--- src/rtl/systolic_mac_array_if.sv ---
// Bundles the operand lanes, sequencer outputs and result read port of the
// systolic MAC grid so the grid and its driver share one set of widths.
interface systolic_mac_array_if #(
  parameter int BUS_WIDTH  = 16,
  parameter int DATA_WIDTH = 8,
  parameter int ACC_WIDTH  = 16
);
  localparam int N  = BUS_WIDTH / DATA_WIDTH;
  localparam int CW = (3 * N - 2 > 1) ? $clog2(3 * N - 2) : 1;
  localparam int RW = (N > 1) ? $clog2(N) : 1;

  logic                 start_i;
  logic [BUS_WIDTH-1:0] a_col_i;
  logic [BUS_WIDTH-1:0] b_row_i;
  logic [CW-1:0]        counter_o;
  logic                 busy_o;
  logic                 done_o;
  logic [RW-1:0]        res_row_i;
  logic [RW-1:0]        res_col_i;
  logic [ACC_WIDTH-1:0] res_data_o;
  logic [N*N-1:0]       ovf_o;

  modport master (
    output start_i, a_col_i, b_row_i, res_row_i, res_col_i,
    input  counter_o, busy_o, done_o, res_data_o, ovf_o
  );

  modport slave (
    input  start_i, a_col_i, b_row_i, res_row_i, res_col_i,
    output counter_o, busy_o, done_o, res_data_o, ovf_o
  );
endinterface

--- src/rtl/systolic_mac_array.sv ---
// Output-stationary N x N systolic MAC grid with its own step sequencer;
// A flows left-to-right along rows, B top-to-bottom along columns.
module systolic_mac_array #(
  parameter int BUS_WIDTH  = 16,
  parameter int DATA_WIDTH = 8,
  parameter int ACC_WIDTH  = 16
) (
  input  logic clk_i,
  input  logic rst_i,
  systolic_mac_array_if.slave bus
);
  localparam int N  = BUS_WIDTH / DATA_WIDTH;
  localparam int DW = DATA_WIDTH;
  localparam int AW = ACC_WIDTH;
  localparam int CW = (3 * N - 2 > 1) ? $clog2(3 * N - 2) : 1;
  localparam logic [CW-1:0] LAST_STEP = CW'(3 * N - 3);

  typedef enum logic [1:0] {
    IDLE,
    RUN,
    FLUSH,
    DONE
  } state_t;

  state_t        state_reg, state_next;
  logic [CW-1:0] counter_reg, counter_next;
  logic          clear;
  logic          mac_en;

  always_ff @(posedge clk_i) begin
    if (rst_i) begin
      state_reg   <= IDLE;
      counter_reg <= '0;
    end else begin
      state_reg   <= state_next;
      counter_reg <= counter_next;
    end
  end

  always_comb begin
    state_next   = state_reg;
    counter_next = counter_reg;
    clear        = 1'b0;
    mac_en       = 1'b0;
    case (state_reg)
      IDLE: begin
        if (bus.start_i) begin
          state_next   = RUN;
          counter_next = '0;
          clear        = 1'b1;
        end
      end
      RUN: begin
        // Step 0 data only arrives on the following cycle, so skip counter 0.
        mac_en = (counter_reg != '0);
        if (counter_reg == LAST_STEP) begin
          state_next   = FLUSH;
          counter_next = '0;
        end else begin
          counter_next = counter_reg + CW'(1);
        end
      end
      FLUSH: begin
        mac_en     = 1'b1;
        state_next = DONE;
      end
      DONE: begin
        state_next = IDLE;
      end
      default: begin
        state_next   = IDLE;
        counter_next = '0;
      end
    endcase
  end

  assign bus.counter_o = counter_reg;
  assign bus.busy_o    = (state_reg == RUN);
  assign bus.done_o    = (state_reg == DONE);

  logic signed [DW-1:0] a_reg [N][N];
  logic signed [DW-1:0] b_reg [N][N];
  logic signed [AW-1:0] acc_reg [N][N];
  logic                 ovf_reg [N][N];
  logic [N*N-1:0]       ovf_flat;

  genvar gi, gj;
  generate
    for (gi = 0; gi < N; gi++) begin : g_row
      for (gj = 0; gj < N; gj++) begin : g_col
        logic signed [DW-1:0]   a_in;
        logic signed [DW-1:0]   b_in;
        logic signed [2*DW-1:0] prod;
        logic signed [AW-1:0]   prod_ext;
        logic signed [AW-1:0]   sum_next;
        logic                   ovf_hit;

        if (gj == 0) begin : g_a_edge
          assign a_in = bus.a_col_i[gi*DW +: DW];
        end else begin : g_a_inner
          assign a_in = a_reg[gi][gj-1];
        end

        if (gi == 0) begin : g_b_edge
          assign b_in = bus.b_row_i[gj*DW +: DW];
        end else begin : g_b_inner
          assign b_in = b_reg[gi-1][gj];
        end

        assign prod     = a_in * b_in;
        assign prod_ext = prod;
        assign sum_next = acc_reg[gi][gj] + prod_ext;
        // Signed overflow: addends agree in sign but the wrapped sum does not.
        assign ovf_hit  = (acc_reg[gi][gj][AW-1] == prod_ext[AW-1]) &&
                          (sum_next[AW-1] != acc_reg[gi][gj][AW-1]);

        always_ff @(posedge clk_i) begin
          if (rst_i || clear) begin
            a_reg[gi][gj]   <= '0;
            b_reg[gi][gj]   <= '0;
            acc_reg[gi][gj] <= '0;
            ovf_reg[gi][gj] <= 1'b0;
          end else if (mac_en) begin
            a_reg[gi][gj]   <= a_in;
            b_reg[gi][gj]   <= b_in;
            acc_reg[gi][gj] <= sum_next;
            if (ovf_hit) begin
              ovf_reg[gi][gj] <= 1'b1;
            end
          end
        end

        assign ovf_flat[gi*N+gj] = ovf_reg[gi][gj];
      end
    end
  endgenerate

  assign bus.ovf_o      = ovf_flat;
  assign bus.res_data_o = acc_reg[bus.res_row_i][bus.res_col_i];
endmodule

--- src/flat_wrapper.sv ---
// flat-port wrapper written by rule: the top's interface ports become plain ports
module systolic_mac_array_flat 
#(
  parameter int BUS_WIDTH  = 16,
  parameter int DATA_WIDTH = 8,
  parameter int ACC_WIDTH  = 16
)
  (clk_i, rst_i, bus_start_i, bus_a_col_i, bus_b_row_i, bus_res_row_i, bus_res_col_i, bus_counter_o, bus_busy_o, bus_done_o, bus_res_data_o, bus_ovf_o);
  systolic_mac_array_if #(.BUS_WIDTH(BUS_WIDTH), .DATA_WIDTH(DATA_WIDTH), .ACC_WIDTH(ACC_WIDTH)) bus_i ();
  input  logic clk_i;
  input  logic rst_i;
  input wire logic [$bits(bus_i.start_i)-1:0] bus_start_i;
  input wire logic [$bits(bus_i.a_col_i)-1:0] bus_a_col_i;
  input wire logic [$bits(bus_i.b_row_i)-1:0] bus_b_row_i;
  input wire logic [$bits(bus_i.res_row_i)-1:0] bus_res_row_i;
  input wire logic [$bits(bus_i.res_col_i)-1:0] bus_res_col_i;
  output wire logic [$bits(bus_i.counter_o)-1:0] bus_counter_o;
  output wire logic [$bits(bus_i.busy_o)-1:0] bus_busy_o;
  output wire logic [$bits(bus_i.done_o)-1:0] bus_done_o;
  output wire logic [$bits(bus_i.res_data_o)-1:0] bus_res_data_o;
  output wire logic [$bits(bus_i.ovf_o)-1:0] bus_ovf_o;
  assign bus_i.start_i = bus_start_i;
  assign bus_i.a_col_i = bus_a_col_i;
  assign bus_i.b_row_i = bus_b_row_i;
  assign bus_i.res_row_i = bus_res_row_i;
  assign bus_i.res_col_i = bus_res_col_i;
  assign bus_counter_o = bus_i.counter_o;
  assign bus_busy_o = bus_i.busy_o;
  assign bus_done_o = bus_i.done_o;
  assign bus_res_data_o = bus_i.res_data_o;
  assign bus_ovf_o = bus_i.ovf_o;
  systolic_mac_array #(.BUS_WIDTH(BUS_WIDTH), .DATA_WIDTH(DATA_WIDTH), .ACC_WIDTH(ACC_WIDTH)) u_core (.clk_i(clk_i), .rst_i(rst_i), .bus(bus_i));
endmodule
--- config.mk ---
export PLATFORM = ihp-sg13g2
export DESIGN_NAME = systolic_mac_array_flat
export DESIGN_NICKNAME = d
export VERILOG_FILES = /design/src/rtl/systolic_mac_array_if.sv /design/src/rtl/systolic_mac_array.sv /design/src/flat_wrapper.sv
export SDC_FILE = /design/constraint.sdc
export NUM_CORES = 1
export LEC_CHECK = 0
export ABC_AREA = 1
export BUFFER_PORTS_ARGS = -buffer_cell sg13g2_buf_2
export CORE_MARGIN = 24
export CORE_UTILIZATION = 45
export CTS_CLUSTER_DIAMETER = 100
export DETAILED_ROUTE_END_ITERATION = 10
export HOLD_SLACK_MARGIN = 0.02
export SLEW_MARGIN = 10
export SYNTH_ARGS = -nofsm -noshare
export SYNTH_HDL_FRONTEND = slang
export SYNTH_SLANG_ARGS = --single-unit
--- constraint.sdc ---
create_clock -name clk_i -period 3.84 [get_ports clk_i]
set_input_delay 0.192 -clock clk_i [delete_from_list [all_inputs] [get_ports clk_i]]
set_output_delay 0.192 -clock clk_i [all_outputs]
set_load 0.05 [all_outputs]
# Yosys cells after proc, flatten, opt, wreduce, memory -nomap -nowiden
# Memory sizes are Yosys's and may differ from the RTL's.
# Cells that the tools add are included.
# W data, S select, Z words.
# totals
register_bits	4
ramBits	132
output_inout_bits	24
mem_count	4
# classes
addsub	5
mul	4
n_lt_le_gt_ge	1
n_eq_ne	14
muxes	49
n_bitwise	17
reduce_logical	10
# mem_list
name	depth	word_bits	rd	rd_ports_with_merged_regs	write_ports	line	rtl
u_core.acc_reg	2	32	3	0	2	systolic_mac_array.sv:83	logic signed [AW-1:0] acc_reg [N][N];
u_core.a_reg	2	16	2	0	2	systolic_mac_array.sv:81	logic signed [DW-1:0] a_reg [N][N];
u_core.b_reg	2	16	1	0	2	systolic_mac_array.sv:82	logic signed [DW-1:0] b_reg [N][N];
u_core.ovf_reg	2	2	2	0	2	systolic_mac_array.sv:84	logic ovf_reg [N][N];
# op_table
operator	count
$mux W16	7
$add A16 B16 Y16	4
$mul A8 B8 Y16	4
$mux W8	8
$mux W1	27
$or A1 B1 Y1	16
$mux W2	4
$pmux W2 S4	1
$eq A2 B2 Y1 const B	3
$eq A1 B1 Y1	4
$logic_and A1 B1 Y1	4
$ne A1 B1 Y1	4
$pmux W2 S2	1
$reduce_and A2 Y1	2
$reduce_bool A2 Y1	2
$add A2 B1 Y2 const B	1
$eq A2 B1 Y1 const B	1
$ge A2 B2 Y1 const B	1
$logic_not A2 Y1	1
$ne A2 B1 Y1 const B	1
$ne A2 B2 Y1 const B	1
$not A1 Y2	1
$pmux W1 S2	1
$logic_or A1 B1 Y1	1

# Logic depth before layout (Yosys ltp)
# Gate-level depths: netlist of run 1.
# An unclocked memory read counts as a cell.
# logic_depth
ltp_word	10
depth_mapped	39
depth_no_buf	38

# Worst setup path before layout of run 1
# Ideal clock, no wire load.
# synth_timing
path_kind	input port to flip-flop
from	input port bus_b_row_i[3]
to	memory u_core.acc_reg[0][30] (netlist name)
arrival_ps	2587
required_ps	3710
slack_ps	1123
stages	31
n_path_buf	3
path_cell_list	buf_4 > nand2_2 > xnor2_1 > nor2_1 > nor2_1 > xor2_1 > xor2_1 > nand3_1 > buf_2 > inv_1 > nor2b_2 > xor2_1 > xnor2_1 > xnor2_1 > nand2_2 > nand2_2 > nand2_2 > nand2_2 > nand2_2 > nand3_1 > nand3_1 > nand2_2 > nand2_2 > nand2_2 > nand2b_2 > a21o_1 > buf_2 > nand2_1 > xor2_1 > nand2_1 > o21ai_1
# synth_rtl
element	line	rtl
start, declared	flat_wrapper.sv:14	input wire logic [$bits(bus_i.b_row_i)-1:0] bus_b_row_i;
end, declared	systolic_mac_array.sv:83	

==> impl_metrics.toml, run 1 <==
[global_route]
grt_antenna_before_repair = 0
track_usage_pct = 8.406
grt_max_degree = 17
grt_pass1_wl_um = 99810
grt_pass1_vias = 16490
overflow = 0

[critical_path]
r2r_start = "u_core.a_reg[0][11]"
critPathArrivalTime_ps = 3530
path_max_fanout = 7
endpoint_kind = "flop"
slowest_delay_ps = 230
cp_slowest_cell = "dfrbpq_1"
critPathBufInv = 2
cp.required_ps = 4030
regToRegEndpoint = "u_core.ovf_reg[0][0]"
rr_worst_depth = 27
r2r_setup_slack_ps = 500
worst-setup-path-type = "reg -> reg"
cp_common_cell = "nand2_2"
cp-start-kind = "flop"
crit_family = "XOR/XNOR gates"

[finish]
seq_area_um2 = 5095
fin_nets = 3043
multi_input_area_um2 = 22400
drive_above_1_share_pct = 6.839
final_common_cell = "nand2_1"
fillerInstances = 4326
area_delta_synth_final_pct = 3.622
largest_reg_flops = 64
antenna_cells = 0
final_cell_mix = "nand2_1 (642), xnor2_1 (357), inv_1 (335), nor2_1 (240), o21ai_1 (195)"

[pwr]
p_sw_share_pct = 34.72
p_leak_nw = 2308
p_clk_share_pct = 22.1
pwr-share-comb_pct = 43.0
p_int_w = 0.002941
power.switching_w = 0.001565
ir_drop_mv = 16.04
power_density_nw_per_um2 = 140.1
seqPwrFrac_pct = 34.9
total_power_w = 0.004508

[sta]
holdWs_ps = 67.97
slew_viol_final = 0
drv_fanout = 1
final-setup-viol-count = 0
final_hold_viol_count = 0
finalCritPeriodShare_pct = 86.97
tns_ps = 0
max_clock_freq_ghz = 0.2994
skew_ps = 15.00
slew_headroom_pct = 88.29
fin_crit_ps = 3340
tightest_slew_ps = 293.7
rsz0062_at_grt = "no"

[clock_tree]
cts.path.max_buffers = 2
clock_latency_ps = 320
cts-root-buf = "buf_8"
postCtsSetupRepairBufs = 0
cts_max_level = 4
cts_tree = "built"
cts_inserted_buffers = 17
clk_pin_slew_ps = 30
clock-sinks = 104

[synthesis]
yosysSeqAreaShare_pct = 16.41
yosysTopAreaCell = "xnor2_1"
synth_top_area_share_pct = 16.69
ys_warn_count = 1
avgSynthCellArea_um2 = 10.91
ys_top_cells_by_area = "xnor2_1 (17%), dfrbpq_1 (16%), nand2_1 (15%), xor2_1 (6.4%), inv_1 (5.7%)"
ys_seq_elements = 104
synth.distinct_cells = 33
synth.cell_area_um2 = 31060
syn_inst = 2847

[route]
vias = 16900
routed_wl_um = 62110
drc = 0
drt-pass1-iter-count = 5
wl_per_cell_um = 20.62
drt_iter0_markers = 760
viasPerCell = 5.612
ant_nets = 0

[status]
status = "finished with violations"
violations = "max-fanout violations"

[floorplanning]
die_area_um2 = 96530
taps = 0
rows = 68
initial_core_util_pct = 46.02
die_h_um = 310.7
ios = 61
die_w_um = 310.7
core_um2 = 67490

[worst_hold_path]
worstHoldStart = "bus_b_row_i[2]"
holdPathEnd = "u_core.b_reg[0][10]"
whs_path_depth = 3
min_path_type = "in -> reg"

[placed_design]
portBuffers = 60
gp_congestion = 0.4860
dp_hpwl_um = 53590

[flow_run]
cap_violations = 0
-- per-layer routing --
metal	share of wire, %	vias to the layer above	routed length [um]	GRT usage (%)
Metal3	42	395	26220	12.99
Metal1	-	9128	-	-
Metal4	3.3	2	2080	0.09164
Metal5	0.0016	-	1	0
Metal2	54	7377	33810	21.39
-- cell usage after synthesis, drive strengths merged --
cell	instances
nand2	746
nand2b	69
nor2b	63
nand4	1
nand3b	20
tiehi	1
o21ai	195
inv	334
nand3	159
a22oi	31
xor2	136
nor3	16
and2	25
or2	18
xnor2	357
buf	121
a21o	46
a21oi	162
dfrbpq	104
nor2	243
-- final cells by class --
class / instances / area share [%]
clock inverters: 8 / 0.1353
multi-input cells: 2287 / 69.61
tie cells: 104 / 2.346
flip-flops and latches: 104 / 15.83
clock buffers: 17 / 2.329
inverters: 334 / 5.819
repair buffers: 158 / 3.930
-- worst reg2reg max path, stage delays in order, from the launching register on --
cell	delay (ps)
dfrbpq_1	230
buf_1	210
nand2_2	130
xnor2_1	170
inv_1	60
a21oi_1	130
xor2_1	170
xor2_1	200
a21oi_1	140
xnor2_1	140
xor2_1	170
xnor2_1	160
nand2_2	90
nand2_2	40
nand2_2	70
nand2_2	40
nand2_2	80
o21ai_1	120
xnor2_1	210
xnor2_1	180
nand2_2	100
nand2_2	60
nand2_2	60
nand2_2	50
nand2_2	50
nand2_1	40
nand3_1	90
nand2_1	40
-- timing repair --
action / 4_1_cts / 5_1_grt
resized for setup: 0 / 0
hold buffers: 1 / 0
endpoints found under the hold margin: 4 / 0
-- metrics by stage --
step	cells	utilization, %	area (um2)	setup slack (ps)
after floorplan	2950	-	31800	1123
after global placement	2986	46.48	31370	641.0
after detailed placement	2986	46.48	31370	518.6
after CTS	3012	47.68	32180	518.6
after global routing	3012	47.68	32180	170.9
final	3012	47.68	32180	500.3
-- cell families after synthesis --
kind of cell / share of synthesized area [%]
AO/OA/AOI/OAI: 13.57
XOR/XNOR: 23.04
buffers and inverters: 11.44
flip-flops: 16.41
other: 0.02337
AND/OR/NAND/NOR: 35.52
-- how the worst max path moves through the flow --
stage / endpoint / slack [ps] / cells past startpoint / from
floorplan: u_core.acc_reg[0][30] / 1120 / 31 / bus_b_row_i[3]
global placement: u_core.ovf_reg[0][0] / 640 / 28 / bus_b_row_i[14]
detailed placement: u_core.ovf_reg[0][0] / 520 / 28 / bus_b_row_i[14]
CTS: u_core.ovf_reg[0][0] / 520 / 27 / u_core.a_reg[0][11]
global route: u_core.ovf_reg[1][0] / 170 / 27 / u_core.a_reg[1][11]
finish: u_core.ovf_reg[0][0] / 500 / 27 / u_core.a_reg[0][11]
-- power by group through the flow --
stage / Sequential (W) / Combinational, W / Clock, W
after global placement: 0.00159 / 0.00187 / 0
after CTS: 0.00158 / 0.00193 / 0.00102
after floorplan: 0.00157 / 0.00167 / 0
after detailed placement: 0.00159 / 0.00192 / 0
after global routing: 0.00158 / 0.00217 / 0.00106
final: 0.00158 / 0.00194 / 0.000995
No activity file was read; power rests on OpenSTA's default activity.
==> run 2, diff against run 1 <==
==> constraint.sdc (replaced) <==
create_clock -name clk_i -period 3.5 [get_ports clk_i]
set_input_delay 0.175 -clock clk_i [delete_from_list [all_inputs] [get_ports clk_i]]
set_output_delay 0.175 -clock clk_i [all_outputs]
set_load 0.05 [all_outputs]
==> run 2 against run 1 <==
  * Non-clock buffer count is 14 higher
  * Routed wire length is 0.60% lower
  * Highest routed layer is now Metal4
  * The run still ends with max-fanout violations unresolved
  * Global-route usage is 0.12 points lower
  * Sequential power is 10% higher
  * Clock skew is 5.1 ps lower
  * Clock power is 9% higher
  * Sequential share of layout area hardly changed
  * Critical path depth is 7 higher
  * Via count hardly changed
==> impl_metrics.toml, run 2 (same netlist as run 1, synthesis figures left out) <==
[status]
violations = "max-fanout violations"
status = "finished with violations"

[global_route]
overflow = 0
grt_pass1_wl_um = 98960
grt_pass1_vias = 16480
track_usage_pct = 8.287
grt_antenna_before_repair = 0
grt_max_degree = 17

[clock_tree]
cts.path.max_buffers = 2
clk_pin_slew_ps = 30
cts_max_level = 4
clock-sinks = 104
clock_latency_ps = 310
cts-root-buf = "buf_8"
cts_inserted_buffers = 17
cts_tree = "built"

[critical_path]
cp_slowest_cell = "dlygate4sd3_1"
crit_start = "bus_b_row_i[11]"
worst-setup-path-type = "in -> reg"
path_max_fanout = 8
cp-start-kind = "input port"
endpoint_kind = "flop"
critPathArrivalTime_ps = 3400
cp_common_cell = "nand2_2"
slowest_delay_ps = 350
cp.required_ps = 3680
r2r_start = "u_core.b_reg[0][0]"

[sta]
slew_viol_final = 0
tightest_slew_ps = 363.4
rsz0062_at_grt = "yes"
final_hold_viol_count = 0
final-setup-viol-count = 0
slew_headroom_pct = 85.51
max_clock_freq_ghz = 0.3113
fin_crit_ps = 3212
skew_ps = 9.884
drv_fanout = 1
finalCritPeriodShare_pct = 91.77
setup_slack_ps = 288.2

[finish]
fin_cells = 3026
largest_reg_flops = 64
area_delta_synth_final_pct = 4.131
fillerInstances = 4326
final_area_um2 = 32340
fin_nets = 3057
drive_above_1_share_pct = 7.469
final_cell_mix = "nand2_1 (642), xnor2_1 (357), inv_1 (335), nor2_1 (240), o21ai_1 (195)"
final_common_cell = "nand2_1"
antenna_cells = 0

[pwr]
ir_drop_mv = 11.70
p_leak_nw = 2291
power_density_nw_per_um2 = 152.6

[floorplanning]
rows = 68
taps = 0
core_um2 = 67490
die_area_um2 = 96530
die_h_um = 310.7
ios = 61
die_w_um = 310.7
initial_core_util_pct = 46.02

[worst_hold_path]
min_path_type = "in -> reg"
worstHoldStart = "bus_a_col_i[3]"

[flow_run]
cap_violations = 0

[route]
wl_per_cell_um = 20.40
drc = 0
drt-pass1-iter-count = 5
drt_iter0_markers = 736
ant_nets = 0
routed_wl_um = 61740
vias = 16890
viasPerCell = 5.580

[placed_design]
pre_cts_slack_ps = 272.1
gp_congestion = 0.4830
portBuffers = 60
dp_hpwl_um = 53350
place_inst = 2987
placed_cell_area_um2 = 31390
==> run 2: cell count changes in the layout (fill, tap and decap cells not counted) <==
| cell | delta |
|---|---|
| dfrbpq_2 | +7 |
| dlygate4sd3_1 | +1 |
| dfrbpq_1 | -7 |
| buf_4 | +2 |
| buf_2 | +11 |
==> run 2: layer usage <==
metal	GRT usage (%)	wire, um	up-vias
Metal1	-	-	9159
Metal2	20.63	32790	7308
Metal3	13.16	26240	419
Metal4	0.1047	2706	0
Metal5	0	0	-
==> run 2: layout make-up <==
cell class              instances  area (um2)  area share (%)
inverters                     334        1872           5.790
clock inverters                 8       43.55          0.1347
tie cells                     104       754.8           2.334
repair buffers                172        1410           4.360
flip-flops and latches        104        5108           15.79
multi-input cells            2287       22400           69.27
clock buffers                  17       749.3           2.317
==> run 2: worst max-delay path: cells and delay by family <==
kind / cells / cell delay [ps]
xor+xnor: 5 / 860
compound gates: 2 / 290
buf+inv: 5 / 710
simple gates: 22 / 1360
==> run 2: final timing paths <==
path / endpoint / slack, ps / cells after the start
worst min-delay path: u_core.a_reg[0][11] / 70 / 3
worst max register to register: u_core.ovf_reg[1][0] / 310 / 29
worst max-delay path: u_core.ovf_reg[0][0] / 290 / 34
worst min register to register: u_core.ovf_reg[1][0] / 300 / 2
==> run 2: what timing repair did <==
item	4_1_cts	5_1_grt
hold endpoints to repair	5	0
setup endpoints to repair	0	9
hold buffers	2	0
gates resized for setup	0	15
setup buffers	0	12
==> run 2: where the power goes <==
part | switching [W] | internal (W) | total (W)
Combinational | 0.00127 | 0.000851 | 0.00212
Clock | 0.000388 | 0.000692 | 0.00108
Sequential | 0.0000480 | 0.00169 | 0.00174
Total | 0.00170 | 0.00323 | 0.00493
==> run 2: through the flow <==
stage	TNS [ps]	util [%]	hold WS [ps]	power, W
final	0	47.92	65.64	0.004935
after global routing	-36.96	47.92	49.20	0.005287
after CTS	0	47.73	41.78	0.004960
after detailed placement	0	46.51	291.7	0.003861
after global placement	0	46.51	287.7	0.003800
after floorplan	0	-	289.6	0.003549
